[src/rtl/sw_mode_decoder_if.sv]
// Switch-decoder bus: raw switches in, debounced word and decoded mode out.
// "slave" is the decoder side; "master" is the board/consumer side.
interface sw_mode_decoder_if;
    logic [3:0] sw;
    logic [3:0] sw_clean;
    logic [1:0] mode;
    logic       mode_valid;
    logic       fault;
    logic       mode_chg;

    modport master (output sw, input sw_clean, mode, mode_valid, fault, mode_chg);
    modport slave  (input sw, output sw_clean, mode, mode_valid, fault, mode_chg);
endinterface

[src/rtl/sw_mode_decoder.sv]
// Synchronises, debounces and decodes the 4 one-hot slide switches into a 2-bit mode.
// Define SW_PRIORITY_EN to resolve multi-switch words to the lowest set bit.
module sw_mode_decoder #(
    parameter int DEBOUNCE_CYCLES = 1000000,
    parameter int CNT_W           = 20
) (
    input  logic              clk,
    input  logic              rst_n,
    sw_mode_decoder_if.slave  bus
);

    typedef enum logic [1:0] {NONE, ONE, MULTI} state_t;

    localparam logic [CNT_W-1:0] CNT_MAX = CNT_W'(DEBOUNCE_CYCLES - 1);

    logic [3:0]       sync_p0;
    logic [3:0]       sync_p1;
    logic [CNT_W-1:0] cnt;
    state_t           state;
    state_t           nxt_state;
    logic [1:0]       nxt_mode;
    logic             nxt_valid;

    function automatic state_t classify(input logic [3:0] w);
        case ($countones(w))
            0:       return NONE;
            1:       return ONE;
            default: return MULTI;
        endcase
    endfunction

    function automatic logic [1:0] low_index(input logic [3:0] w);
        if (w[0])      return 2'd0;
        else if (w[1]) return 2'd1;
        else if (w[2]) return 2'd2;
        else           return 2'd3;
    endfunction

    function automatic logic valid_of(input state_t s);
`ifdef SW_PRIORITY_EN
        return s != NONE;
`else
        return s == ONE;
`endif
    endfunction

    // Stage p0/p1: two-flop synchroniser on the raw switches
    always_ff @(posedge clk or negedge rst_n) begin
        if (!rst_n) begin
            sync_p0 <= '0;
            sync_p1 <= '0;
        end else begin
            sync_p0 <= bus.sw;
            sync_p1 <= sync_p0;
        end
    end

    // Debounce: the whole word must differ from sw_clean for DEBOUNCE_CYCLES edges
    always_ff @(posedge clk or negedge rst_n) begin
        if (!rst_n) begin
            cnt          <= '0;
            bus.sw_clean <= '0;
        end else if (sync_p1 == bus.sw_clean) begin
            cnt <= '0;
        end else if (cnt == CNT_MAX) begin
            bus.sw_clean <= sync_p1;
            cnt          <= '0;
        end else begin
            cnt <= cnt + 1'b1;
        end
    end

    always_comb begin
        nxt_state = classify(bus.sw_clean);
        nxt_valid = valid_of(nxt_state);
        nxt_mode  = nxt_valid ? low_index(bus.sw_clean) : 2'd0;
    end

    // Decode FSM: registered outputs follow sw_clean by one cycle
    always_ff @(posedge clk or negedge rst_n) begin
        if (!rst_n) begin
            state          <= NONE;
            bus.mode       <= 2'd0;
            bus.mode_valid <= 1'b0;
            bus.fault      <= 1'b0;
            bus.mode_chg   <= 1'b0;
        end else begin
            state          <= nxt_state;
            bus.mode       <= nxt_mode;
            bus.mode_valid <= nxt_valid;
            bus.fault      <= (nxt_state == MULTI);
            bus.mode_chg   <= {nxt_valid, nxt_mode} != {valid_of(state), bus.mode};
        end
    end

endmodule

[src/flat_wrapper.sv]
// flat-port wrapper written by rule: the top's interface ports become plain ports
module sw_mode_decoder_flat 
#(
    parameter int DEBOUNCE_CYCLES = 1000000,
    parameter int CNT_W           = 20
)
  (clk, rst_n, bus_sw, bus_sw_clean, bus_mode, bus_mode_valid, bus_fault, bus_mode_chg);
  sw_mode_decoder_if bus_i ();
  input  logic clk;
  input  logic rst_n;
  input wire logic [$bits(bus_i.sw)-1:0] bus_sw;
  output wire logic [$bits(bus_i.sw_clean)-1:0] bus_sw_clean;
  output wire logic [$bits(bus_i.mode)-1:0] bus_mode;
  output wire logic [$bits(bus_i.mode_valid)-1:0] bus_mode_valid;
  output wire logic [$bits(bus_i.fault)-1:0] bus_fault;
  output wire logic [$bits(bus_i.mode_chg)-1:0] bus_mode_chg;
  assign bus_i.sw = bus_sw;
  assign bus_sw_clean = bus_i.sw_clean;
  assign bus_mode = bus_i.mode;
  assign bus_mode_valid = bus_i.mode_valid;
  assign bus_fault = bus_i.fault;
  assign bus_mode_chg = bus_i.mode_chg;
  sw_mode_decoder #(.DEBOUNCE_CYCLES(DEBOUNCE_CYCLES), .CNT_W(CNT_W)) u_core (.clk(clk), .rst_n(rst_n), .bus(bus_i));
endmodule
[config.mk]
export PLATFORM = ihp-sg13g2
export DESIGN_NAME = sw_mode_decoder_flat
export DESIGN_NICKNAME = d
export VERILOG_FILES = /design/src/rtl/sw_mode_decoder_if.sv /design/src/rtl/sw_mode_decoder.sv /design/src/flat_wrapper.sv
export SDC_FILE = /design/constraint.sdc
export NUM_CORES = 1
export LEC_CHECK = 0
export CAP_MARGIN = 25
export CORE_MARGIN = 30
export CORE_UTILIZATION = 26
export CTS_CLUSTER_SIZE = 4
export DETAILED_ROUTE_END_ITERATION = 12
export DONT_BUFFER_PORTS = 1
export GPL_TIMING_DRIVEN = 0
export PLACE_DENSITY = 0.46
export SLEW_MARGIN = 30
export SYNTH_ARGS = -nofsm -noshare
export SYNTH_HDL_FRONTEND = slang
export SYNTH_SLANG_ARGS = --single-unit
[constraint.sdc]
create_clock -name clk -period 1.6 [get_ports clk]
set_input_delay 0.24 -clock clk [delete_from_list [all_inputs] [get_ports clk]]
set_output_delay 0.24 -clock clk [all_outputs]
set_load 0.05 [all_outputs]
**Word level (Yosys, flattened, before mapping)**

Index checks and enable logic that the tools add are counted.

- ROM bits: 0
- Bits in latches: 0
- RAM bits: 0
- Memories: 0
- Register bits after elaboration: 39
- Output and inout bits: 9

- Divide/modulo/power cells: 0
- Multiplexer cells: 7
- Shift operators: 0
- Eq/ne operators: 7
- Multiply operators: 0
- Reduce and logical (&&, ||, !) cells: 2
- Add/sub/neg operators: 4
- Order comparisons: 0
- Bitwise logic cells: 1

Operator list:

| cell | count |
|---|---|
| 20-bit two-way mux | 2 |
| 32-bit adder | 1 |
| 32-bit by 1-bit == test with 1-bit output, second input constant | 1 |
| 32-bit logical NOT | 1 |
| 20-bit by 1-bit adder with 20-bit output, second input constant | 1 |
| 20-bit == test, second input constant | 1 |
| 2-bit two-way mux | 3 |
| 1-bit by 1-bit adder with 2-bit output | 2 |
| 2-bit by 1-bit == test with 1-bit output, second input constant | 2 |
| 4-bit == test | 1 |
| 2-bit case mux with 2 select lines | 1 |
| 3-bit != test | 1 |
| 2-bit == test, second input constant | 1 |
| 2-bit AND reduction | 1 |
| 1-bit two-way mux | 1 |
| 1-bit inverter | 1 |

**Longest topological paths before layout**

Gate-level depths: netlist of the first run.

- Depth after elaboration: 7
- Depth in mapped cells: 6
- Gate-level depth less buffers: 4

**Worst setup path before layout of the first run**

No wires, ideal clock.

- Path kind: flip-flop to flip-flop
- Start: reg u_core.cnt[18]
- End: reg u_core.bus.sw_clean[2] (netlist name)
- Setup slack: 0.458 ns
- Arrival: 1.017 ns
- Period minus slack after synthesis: 1.142 ns
- Buffers on the path: 0
- Cell stages (with the launch flop): 5
- Cells stage by stage: dfrbpq_1 > nand3_1 > or4_1 > nor4_2 > mux2_1

- Word-level cells in the longest chain between the ends: 2

Ends and longest elaborated chain:

| element | RTL line | RTL |
|---|---|---|
| start: declaration | sw_mode_decoder.sv:18 | `logic [CNT_W-1:0] cnt;` |
| start signal: assignment | sw_mode_decoder.sv:69 | `cnt <= cnt + 1'b1;` |
| 20-bit == test | sw_mode_decoder.sv:65 | `end else if (cnt == CNT_MAX) begin` |
| 2-bit AND reduction (no source line) | - |  |

Every way passes these cells.
A chain may end at the register's enable or synchronous reset.

**Final worst setup path of the first run**

- Start: reg u_core.bus.sw_clean[1] (netlist name)
- End: reg u_core.cnt[16]

- Word-level cells in the longest chain between the ends: 2

Ends and longest elaborated chain:

| element | RTL line | RTL |
|---|---|---|
| 4-bit == test | sw_mode_decoder.sv:63 | `end else if (sync_p1 == bus.sw_clean) begin` |
| 20-bit two-way mux | sw_mode_decoder.sv:63 |  |

Every way passes these cells.

==> impl_summary.log, run 1 <==
[metrics] result of the run: finished, final reports clean
[metrics] type of element capturing the critical path: flop
[metrics] deepest clock path buffer count: 2
[metrics] most common cell after layout, fill and taps aside: sg13g2_dfrbpq_1
[metrics] final max-slew violation count: 0
[metrics] post-detailed-routing wire length: 4.69 mm
[metrics] Reg-to-Reg End: u_core.cnt[16]
[metrics] Hold Path End: u_core.sync_p0[2]
[metrics] count of synthesis-stage warnings from yosys: 1
[metrics] share of the yosys chip area belonging to registers: 0.579
[metrics] DRC violation count after routing: 0
[metrics] Worst Hold Class: input port to flop
[metrics] Worst Path Max Fanout: 8
[metrics] standby leakage power: 531 nW
[metrics] data arrival time of the critical path: 1.54 ns
[metrics] final number of setup-violating endpoints: 0
[metrics] first-pass GRT wire length: 7.58 mm
[metrics] highest-count cells in the layout ignoring fill and taps: sg13g2_dfrbpq_1, sg13g2_nor2_1, sg13g2_xor2_1
[metrics] TritonCTS clock tree: done
[metrics] Setup Crit Path Kind: flop to flop
[metrics] mapped cell area: around 3100 um2
[metrics] largest area contributor in the synthesized netlist: sg13g2_dfrbpq_1
[metrics] number of hold buffers added after cts: 0
[metrics] Initial DRC Count: 70
[metrics] Peak supply drop: 2.37 mV
[metrics] flip-flop and latch count after synthesis: 37
[metrics] DRT antenna net count: 0
[metrics] total via count after detailed routing: 1179
[metrics] n_diodes: 0
[metrics] die width: 170 um
[metrics] instance count along the most critical hold path: 0
[metrics] Util after Layout: 0.285
[metrics] routed wirelength normalized by instance count: 27.3 um
[metrics] final setup skew: 0.00214 ns
[metrics] Detail Placement HPWL: around 3.3 mm
[metrics] Tightest Pin Transition: between 0.4 and 0.5 ns
[metrics] initial antenna violation count: 0
[metrics] minimum setup slack after placement: 0.0190 ns
[metrics] Routed Metal4 length: 40 um
[metrics] IO Pins: 15
[metrics] mean area per synthesized cell: between 15 and 20 um2
[metrics] Synth Instances: 157
[metrics] DRT Pass-1 Iters: 4
[metrics] nets: between 150 and 200
[metrics] post-synth top area share: 0.579
[metrics] smallest setup slack after layout: roughly 0.15 ns
[metrics] area of the placeable core: 11600 um2
[metrics] post-route total power: 0.00190 W
[metrics] number of global-route vias before repair: around 1200
[metrics] setup repair after global routing missed its margin: no
[metrics] largest net degree at the start of global routing: 38
[metrics] overflow left after global routing: 0
[metrics] tap cells: 0
[metrics] total CTS buffers: 9
[metrics] clock latency on the worst-skew pair: 0.22 ns
[metrics] total placed instance area: between 3000 and 4000 um2
[metrics] clock-pin slew on the worst setup and hold paths: 0.04 ns
[metrics] level count of the clock H-tree: 3
[metrics] final clock period utilization by the worst path: 0.907
[metrics] root buf cell: sg13g2_buf_4
[metrics] PwrDens: roughly 580 nW/um2
[metrics] fin crit period: 1.45 ns
[metrics] initial cell density of the core: 0.270
[metrics] fraction of layout instances using a drive strength above 1: 0.0988
[metrics] Yosys cell types: 26
[metrics] critical hold path startpoint: bus_sw[2]
[metrics] pins over their fanout limit: 0
[metrics] highest metal layer with signal wires: Metal4
[metrics] Placer Congestion: ~0.47
[metrics] required time of the worst setup path: roughly 1.7 ns
[metrics] routed wire length on Metal3: around 2.0 mm
[metrics] Port Buffer Count: 0
[metrics] number of maximum-capacitance constraint violations: 0
[metrics] Worst setup SP type: flop
[metrics] Syn-to-layout area delta: 5.45%
[metrics] maximum clock frequency: approximately 690 MHz
[metrics] setup TNS: 0 ns
[metrics] via-per-instance ratio: between 6 and 7
[metrics] worst flop-to-flop path startpoint: u_core.bus.sw_clean[1]
[metrics] nets in the synthesized netlist: approximately 160
[metrics] die footprint: 28800 um2
[metrics] cell row count: 28
[metrics] GRT Util Overall: 0.0241
[metrics] Metal2 Wirelength: 2.63 mm
[metrics] dominant synthesized flop cell: sg13g2_dfrbpq_1
[metrics] final design area excluding fillers: 3300 um2
[metrics] slew margin rel.: 0.823
[metrics] Vert. Die Dim: between 150 and 200 um
[metrics] leading cell types by total area after synthesis: sg13g2_dfrbpq_1, sg13g2_xor2_1, sg13g2_xnor2_1
[metrics] clock sinks: 37
[metrics] r2r setup slk: 0.15 ns
[metrics] Hold Fails Final Rpt: 0
[metrics] length in cells of the worst reg-to-reg path: 7
## where the power goes
group / total (W) / switching, W / internal [W]
Combinational: 0.0000878 / 0.0000428 / 0.0000450
Sequential: 0.00139 / 0.0000507 / 0.00134
Clock: 0.000420 / 0.000208 / 0.000211
## synth_stat cells (2+ instances only)
cell type and number:
sg13g2_a21oi_1 4, sg13g2_a221oi_1 5, sg13g2_and2_1 3, sg13g2_and4_1 4
sg13g2_buf_1 3, sg13g2_buf_4 3, sg13g2_dfrbpq_1 37, sg13g2_inv_1 6
sg13g2_mux2_1 5, sg13g2_nand2_1 6, sg13g2_nand3_1 5, sg13g2_nand4_1 8
sg13g2_nor2_1 17, sg13g2_nor2b_1 2, sg13g2_nor3_1 8, sg13g2_nor4_1 3
sg13g2_o21ai_1 5, sg13g2_or3_2 2, sg13g2_or4_1 2, sg13g2_xnor2_1 11
sg13g2_xor2_1 13
## layout make-up
type,count,area [um2]
Clock inverter,3,16.3
Clock buffer,9,131
Fill cell,761,8280
Sequential cell,37,1810
Inverter,6,32.7
Timing Repair Buffer,3,21.8
Multi-Input combinational cell,107,1210
Buffer,7,74.4
## worst max path at each step
stage,from,end,slack [ns],depth (start not counted)
2_1_floorplan,u_core.cnt[18],u_core.bus.sw_clean[2],0.46,4
3_3_place_gp,u_core.cnt[0],u_core.bus.sw_clean[1],0.20,3
3_5_place_dp,u_core.bus.sw_clean[1],u_core.cnt[16],0.02,7
4_1_cts,u_core.bus.sw_clean[1],u_core.cnt[16],0.008,7
5_1_grt,u_core.bus.sw_clean[1],u_core.cnt[9],0.008,7
6_report,u_core.bus.sw_clean[1],u_core.cnt[16],0.15,7
## routing by layer
metal   GRT usage  up-vias
Metal2     0.0620      555
Metal3     0.0372       12
Metal4          0        0
Metal5          0        -
Metal1          -      612
## critical path: stages, from the launching register on
cell and delay (ns):
sg13g2_dfrbpq_2 0.27, sg13g2_buf_4 0.13, sg13g2_buf_1 0.18, sg13g2_xor2_1 0.11, sg13g2_nor4_1 0.22, sg13g2_buf_1 0.15
sg13g2_buf_1 0.19, sg13g2_nor3_1 0.08
## repair_timing
item,4_1_cts,5_1_grt
setup endpoints to repair,0,16
setup buffers,0,0
gates resized for setup,0,1
## cells by family after synthesis
group | Yosys count | synth area share
AO/OA/AOI/OAI | 14 | 0.0492
flip-flops | 37 | 0.579
buffers and inverters | 13 | 0.0342
AND/OR/NAND/NOR | 64 | 0.198
XOR/XNOR | 24 | 0.111
multiplexers | 5 | 0.0290
## stage by stage
step	hold WS [ns]	cells
6_report	0.0436	172
5_1_grt	0.0106	172
4_1_cts	0.0288	172
3_5_place_dp	0.184	160
3_3_place_gp	0.185	157
2_1_floorplan	0.184	157
## state kept, by name, indices dropped and copies added, names as in the netlist
| name | count |
|---|---|
| u_core.bus.mode | 2 |
| u_core.bus.fault | 1 |
| u_core.sync_p0 | 4 |
| u_core.bus.sw_clean | 4 |
| u_core.cnt | 20 |
| u_core.bus.mode_chg | 1 |
| u_core.sync_p1 | 4 |
| u_core.state | 1 |
Power figures use the tool's default switching activity.
==> inputs of run 2 (changes only) <==
--- a/config.mk
+++ b/config.mk
@@ -12,6 +12,7 @@
 export DETAILED_ROUTE_END_ITERATION = 12
 export DONT_BUFFER_PORTS = 1
 export GPL_TIMING_DRIVEN = 0
+export HOLD_SLACK_MARGIN = 0.05
 export PLACE_DENSITY = 0.46
 export SLEW_MARGIN = 30
 export SYNTH_ARGS = -nofsm -noshare
==> run 2 against run 1 <==
Effect of this change: via count is 0.59% higher; utilization is 0.56 points higher; fmax is 0.37% lower; register-to-register slack hardly changed; combinational power is 5.9% higher; cell area is 2.0% higher; first-iteration DRC count is 8.6% higher; global-route usage stayed put; sequential cell count stayed put; count of clock-buffer cells in the layout stayed put; critical path type unchanged.
==> impl_summary.log, run 2 (synthesized netlist as in run 1, its figures left out) <==
[metrics] result of the run: finished, final reports clean
[metrics] final clock period utilization by the worst path: 0.910
[metrics] fraction of layout instances using a drive strength above 1: 0.0966
[metrics] Worst Path Max Fanout: 8
[metrics] level count of the clock H-tree: 3
[metrics] die footprint: about 29000 um2
[metrics] die width: between 150 and 200 um
[metrics] Initial DRC Count: 76
[metrics] worst flop-to-flop path startpoint: u_core.bus.sw_clean[1]
[metrics] routed wire length on Metal3: ~2 mm
[metrics] n_diodes: 0
[metrics] type of element capturing the critical path: flop
[metrics] Reg-to-Reg End: u_core.cnt[9]
[metrics] deepest clock path buffer count: 2
[metrics] number of maximum-capacitance constraint violations: 0
[metrics] DRT Pass-1 Iters: 4
[metrics] Hold Fails Final Rpt: 0
[metrics] Routed Metal4 length: 40 um
[metrics] slew margin rel.: 0.823
[metrics] Vert. Die Dim: ~170 um
[metrics] via-per-instance ratio: 6.74
[metrics] cell row count: 28
[metrics] flip-flop count of the largest register, all copies and words added: 20
[metrics] DRC violation count after routing: 0
[metrics] Biggest register: u_core.cnt
[metrics] root buf cell: sg13g2_buf_4
[metrics] standby leakage power: 529 nW
[metrics] nets: about 180
[metrics] largest net degree at the start of global routing: 38
[metrics] Setup Crit Path Kind: flop to flop
[metrics] clock-pin slew on the worst setup and hold paths: 0.04 ns
[metrics] post-detailed-routing wire length: approximately 4.7 mm
[metrics] Placer Congestion: 0.468
[metrics] final number of setup-violating endpoints: 0
[metrics] Worst setup SP type: flop
[metrics] overflow left after global routing: 0
[metrics] Detail Placement HPWL: 3.33 mm
[metrics] initial cell density of the core: 0.270
[metrics] pins over their fanout limit: 0
[metrics] setup repair after global routing missed its margin: no
[metrics] TritonCTS clock tree: done
[metrics] launch point of the critical path: u_core.bus.sw_clean[1]
[metrics] tap cells: 0
[metrics] setup TNS: 0 ns
[metrics] highest-count cells in the layout ignoring fill and taps: sg13g2_dfrbpq_1, sg13g2_nor2_1, sg13g2_xor2_1
[metrics] routed wirelength normalized by instance count: 26.7 um
[metrics] Tightest Pin Transition: 0.444 ns
[metrics] required time of the worst setup path: between 1.5 and 2 ns
[metrics] area of the placeable core: 11600 um2
[metrics] clock sinks: 37
[metrics] clock latency on the worst-skew pair: around 0.22 ns
[metrics] DRT antenna net count: 0
[metrics] length in cells of the worst reg-to-reg path: 7
[metrics] maximum clock frequency: 687 MHz
[metrics] GRT Util Overall: 0.0241
[metrics] r2r setup slk: 0.14 ns
[metrics] worst-case hold slack: 0.116 ns
[metrics] total CTS buffers: 9
[metrics] Port Buffer Count: 0
[metrics] initial antenna violation count: 0
[metrics] highest metal layer with signal wires: Metal4
[metrics] Syn-to-layout area delta: 7.53%
[metrics] fin crit period: 1.46 ns
[metrics] Peak supply drop: 2.37 mV
[metrics] number of global-route vias before repair: 1194
[metrics] Worst Hold Class: input port to async pin
[metrics] first-pass GRT wire length: ~7.6 mm
[metrics] total via count after detailed routing: 1186
[metrics] final max-slew violation count: 0
[metrics] # Post-CTS Setup Buffers: 0
[metrics] data arrival time of the critical path: about 1.6 ns
[metrics] IO Pins: 15
[metrics] final setup skew: 0.00201 ns
[metrics] most common cell after layout, fill and taps aside: sg13g2_dfrbpq_1
[metrics] PwrDens: 566 nW/um2
[metrics] Metal2 Wirelength: 2.68 mm
-- run 2: worst max-delay path, cell delays in order, from the launching register on --
cell	delay, ns
sg13g2_dfrbpq_2	0.27
sg13g2_buf_4	0.13
sg13g2_buf_1	0.18
sg13g2_xor2_1	0.11
sg13g2_nor4_1	0.22
sg13g2_buf_1	0.15
sg13g2_buf_1	0.19
sg13g2_nor3_1	0.08
-- run 2: layout make-up --
| type | count | area (um2) |
|---|---|---|
| clock buffers | 9 | 131 |
| repair buffers | 7 | 87.1 |
| plain buffers | 7 | 74.4 |
| clock inverters | 3 | 16.3 |
| fillers | 757 | 8220 |
| inverters | 6 | 32.7 |
| flip-flops and latches | 37 | 1810 |
| multi-input cells | 107 | 1210 |
-- run 2: timing repair --
| item | CTS | global route |
|---|---|---|
| endpoints found under the setup margin | 0 | 16 |
| hold buffers | 4 | 0 |
| gates resized for setup | 0 | 1 |
| endpoints found under the hold margin | 4 | 0 |
-- run 2: through the flow --
stage,setup WS [ns],area [um2],cells,util,total power [W]
floorplan,0.458,3130,157,-,0.00147
global placement,0.198,3130,157,0.270,0.00149
detailed placement,0.0190,3150,160,0.272,0.00149
CTS,0.00830,3370,176,0.291,0.00192
global route,0.00815,3370,176,0.291,0.00198
finish,0.144,3370,176,0.291,0.00191
-- run 2: worst max path at each step --
stage                                        end  slack, ns  depth (start not counted)
final                              u_core.cnt[9]       0.14                          7
after global routing               u_core.cnt[9]      0.008                          7
after CTS                         u_core.cnt[16]      0.008                          7
after detailed placement          u_core.cnt[16]       0.02                          7
after global placement    u_core.bus.sw_clean[1]       0.20                          3
after floorplan           u_core.bus.sw_clean[2]       0.46                          4
-- run 2: power breakdown --
part	internal [W]	switching [W]
Clock	0.000211	0.000207
Sequential	0.00134	0.0000503
Combinational	0.0000502	0.0000428
Total	0.00160	0.000301
-- run 2: routing by layer --
metal,global-route usage,vias to the layer above
Metal1,-,620
Metal2,0.0634,554
Metal3,0.0361,12
Metal4,0,0
Metal5,0,-
==> inputs of run 3 (changes only) <==
--- a/config.mk
+++ b/config.mk
@@ -7,13 +7,13 @@
 export LEC_CHECK = 0
 export CAP_MARGIN = 25
 export CORE_MARGIN = 30
-export CORE_UTILIZATION = 26
+export CORE_UTILIZATION = 55
 export CTS_CLUSTER_SIZE = 4
 export DETAILED_ROUTE_END_ITERATION = 12
 export DONT_BUFFER_PORTS = 1
 export GPL_TIMING_DRIVEN = 0
 export HOLD_SLACK_MARGIN = 0.05
-export PLACE_DENSITY = 0.46
+export PLACE_DENSITY = 0.8
 export SLEW_MARGIN = 30
 export SYNTH_ARGS = -nofsm -noshare
 export SYNTH_HDL_FRONTEND = slang
==> run 3 against run 2 <==
Effect of this change: highest routed layer unchanged; global-route usage increased by 1.4 points; first-iteration DRC count is 13% lower; utilization up 34 points; largest power group unchanged; hold slack gained 0.0018 ns; routed wire length increased by 1.4%; cell count stayed put; combinational power shrank 0.8%; cell area unchanged; non-clock buffer count stayed put; critical endpoint is now u_core.cnt[16]; clock power about the same; clock skew is 0.0031 ns higher.
==> impl_summary.log, run 3 (synthesized netlist as in run 1, its figures left out) <==
[metrics] area of the placeable core: 5380 um2
[metrics] clock latency on the worst-skew pair: 0.22 ns
[metrics] Reg-to-Reg End: u_core.cnt[16]
[metrics] Vert. Die Dim: 135 um
[metrics] Syn-to-layout area delta: 7.53%
[metrics] most common cell after layout, fill and taps aside: sg13g2_dfrbpq_1
[metrics] final max-slew violation count: 0
[metrics] tap cells: 0
[metrics] first-pass GRT wire length: 7.54 mm
[metrics] Worst Hold Class: input port to async pin
[metrics] Initial DRC Count: 66
[metrics] final number of setup-violating endpoints: 0
[metrics] worst-case hold slack: 0.118 ns
[metrics] length in cells of the worst reg-to-reg path: 7
[metrics] pins over their fanout limit: 0
[metrics] level count of the clock H-tree: 3
[metrics] DRT antenna net count: 0
[metrics] overflow left after global routing: 0
[metrics] post-detailed-routing wire length: 4.77 mm
[metrics] # Post-CTS Setup Buffers: 0
[metrics] root buf cell: sg13g2_buf_4
[metrics] Worst Path Max Fanout: 8
[metrics] Detail Placement HPWL: 3.41 mm
[metrics] final setup skew: 0.00509 ns
[metrics] GRT Util Overall: 0.0379
[metrics] Peak supply drop: 5.42 mV
[metrics] Worst setup SP type: flop
[metrics] number of global-route vias before repair: approximately 1200
[metrics] number of maximum-capacitance constraint violations: 0
[metrics] result of the run: finished, final reports clean
[metrics] fraction of layout instances using a drive strength above 1: 0.0966
[metrics] Buffers & Inverters on Critical Path: 4
[metrics] Placer Congestion: 0.494
[metrics] critical path, cell by cell: buf_4 > buf_1 > xor2_1 > nor4_1 > buf_1 > buf_1 > nor3_1
[metrics] Tightest Pin Transition: 0.438 ns
[metrics] clock sinks: 37
[metrics] fin crit period: roughly 1.5 ns
[metrics] flip-flop count of the largest register, all copies and words added: 20
[metrics] Biggest register: u_core.cnt
[metrics] IO Pins: 15
[metrics] Setup Crit Path Kind: flop to flop
[metrics] Hold Fails Final Rpt: 0
[metrics] launch point of the critical path: u_core.bus.sw_clean[1]
[metrics] required time of the worst setup path: 1.68 ns
[metrics] slowest cell on the critical path: sg13g2_dfrbpq_2
[metrics] DRT Pass-1 Iters: 4
[metrics] count of fill cells added during filler insertion: 253
[metrics] die footprint: approximately 18000 um2
[metrics] post-route total power: 0.00190 W
[metrics] worst flop-to-flop path startpoint: u_core.bus.sw_clean[1]
[metrics] initial antenna violation count: 0
[metrics] cell row count: 19
[metrics] via-per-instance ratio: 6.65
[metrics] highest-count cells in the layout ignoring fill and taps: sg13g2_dfrbpq_1, sg13g2_nor2_1, sg13g2_xor2_1
[metrics] final clock period utilization by the worst path: 0.913
[metrics] data arrival time of the critical path: 1.54 ns
[metrics] Max stage delay on crit path: about 0.27 ns
[metrics] initial cell density of the core: 0.582
[metrics] maximum clock frequency: 684 MHz
[metrics] total via count after detailed routing: 1171
[metrics] deepest clock path buffer count: 2
[metrics] largest net degree at the start of global routing: 38
[metrics] routed wirelength normalized by instance count: 27.1 um
[metrics] cell occurring most often along the worst timing path: sg13g2_buf_1
[metrics] die width: 135 um
[metrics] setup repair after global routing missed its margin: no
[metrics] Port Buffer Count: 0
[metrics] n_diodes: 0
[metrics] TritonCTS clock tree: done
[metrics] slew margin rel.: 0.825
[metrics] setup TNS: 0 ns
[metrics] crit-path leading delay family: buffers and inverters
[metrics] nets: approximately 180
[metrics] standby leakage power: 146 nW
[metrics] total CTS buffers: 9
[metrics] r2r setup slk: 0.14 ns
[metrics] type of element capturing the critical path: flop
[metrics] DRC violation count after routing: 0
[metrics] clock-pin slew on the worst setup and hold paths: 0.04 ns
[metrics] PwrDens: ~560 nW/um2
## run 3: how the worst max path moves through the flow
stage	slack, ns	cells after the start	endpoint
after floorplan	0.46	4	u_core.bus.sw_clean[2]
after global placement	0.27	3	u_core.bus.sw_clean[0]
after detailed placement	0.04	7	u_core.cnt[16]
after CTS	0.03	7	u_core.cnt[16]
after global routing	0.07	7	u_core.cnt[16]
final	0.14	7	u_core.cnt[16]
## run 3: metrics by stage
stage | instance area [um2] | worst slack (ns) | util | instances
2_1_floorplan | 3130 | 0.458 | - | 157
3_3_place_gp | 3130 | 0.274 | 0.582 | 157
3_5_place_dp | 3150 | 0.0423 | 0.586 | 160
4_1_cts | 3370 | 0.0329 | 0.626 | 176
5_1_grt | 3370 | 0.0684 | 0.626 | 176
6_report | 3370 | 0.139 | 0.626 | 176
## run 3: timing repair
action,CTS,global route
resized for setup,0,1
hold endpoints to repair,4,0
setup endpoints to repair,0,15
hold buffers,4,0
## run 3: cell type report
type,instances,area (um2),area share
multi-input cells,107,1210,0.360
repair buffers,7,87.1,0.0259
clock inverters,3,16.3,0.00485
plain buffers,7,74.4,0.0221
flip-flops and latches,37,1810,0.539
clock buffers,9,131,0.0388
inverters,6,32.7,0.00970
## run 3: per-layer routing
layer / up-vias / wire, um / share of wire / global-route usage
Metal5: - / 0 / 0 / 0
Metal4: 0 / 179 / 0.038 / 0
Metal3: 29 / 1980 / 0.41 / 0.0548
Metal2: 526 / 2610 / 0.55 / 0.102
Metal1: 616 / - / - / -
## run 3: power by group
part,internal (W),switching (W),total (W)
Clock,0.000211,0.000205,0.000417
Sequential,0.00134,0.0000495,0.00139
Combinational,0.0000502,0.0000420,0.0000923
Total,0.00160,0.000297,0.00190
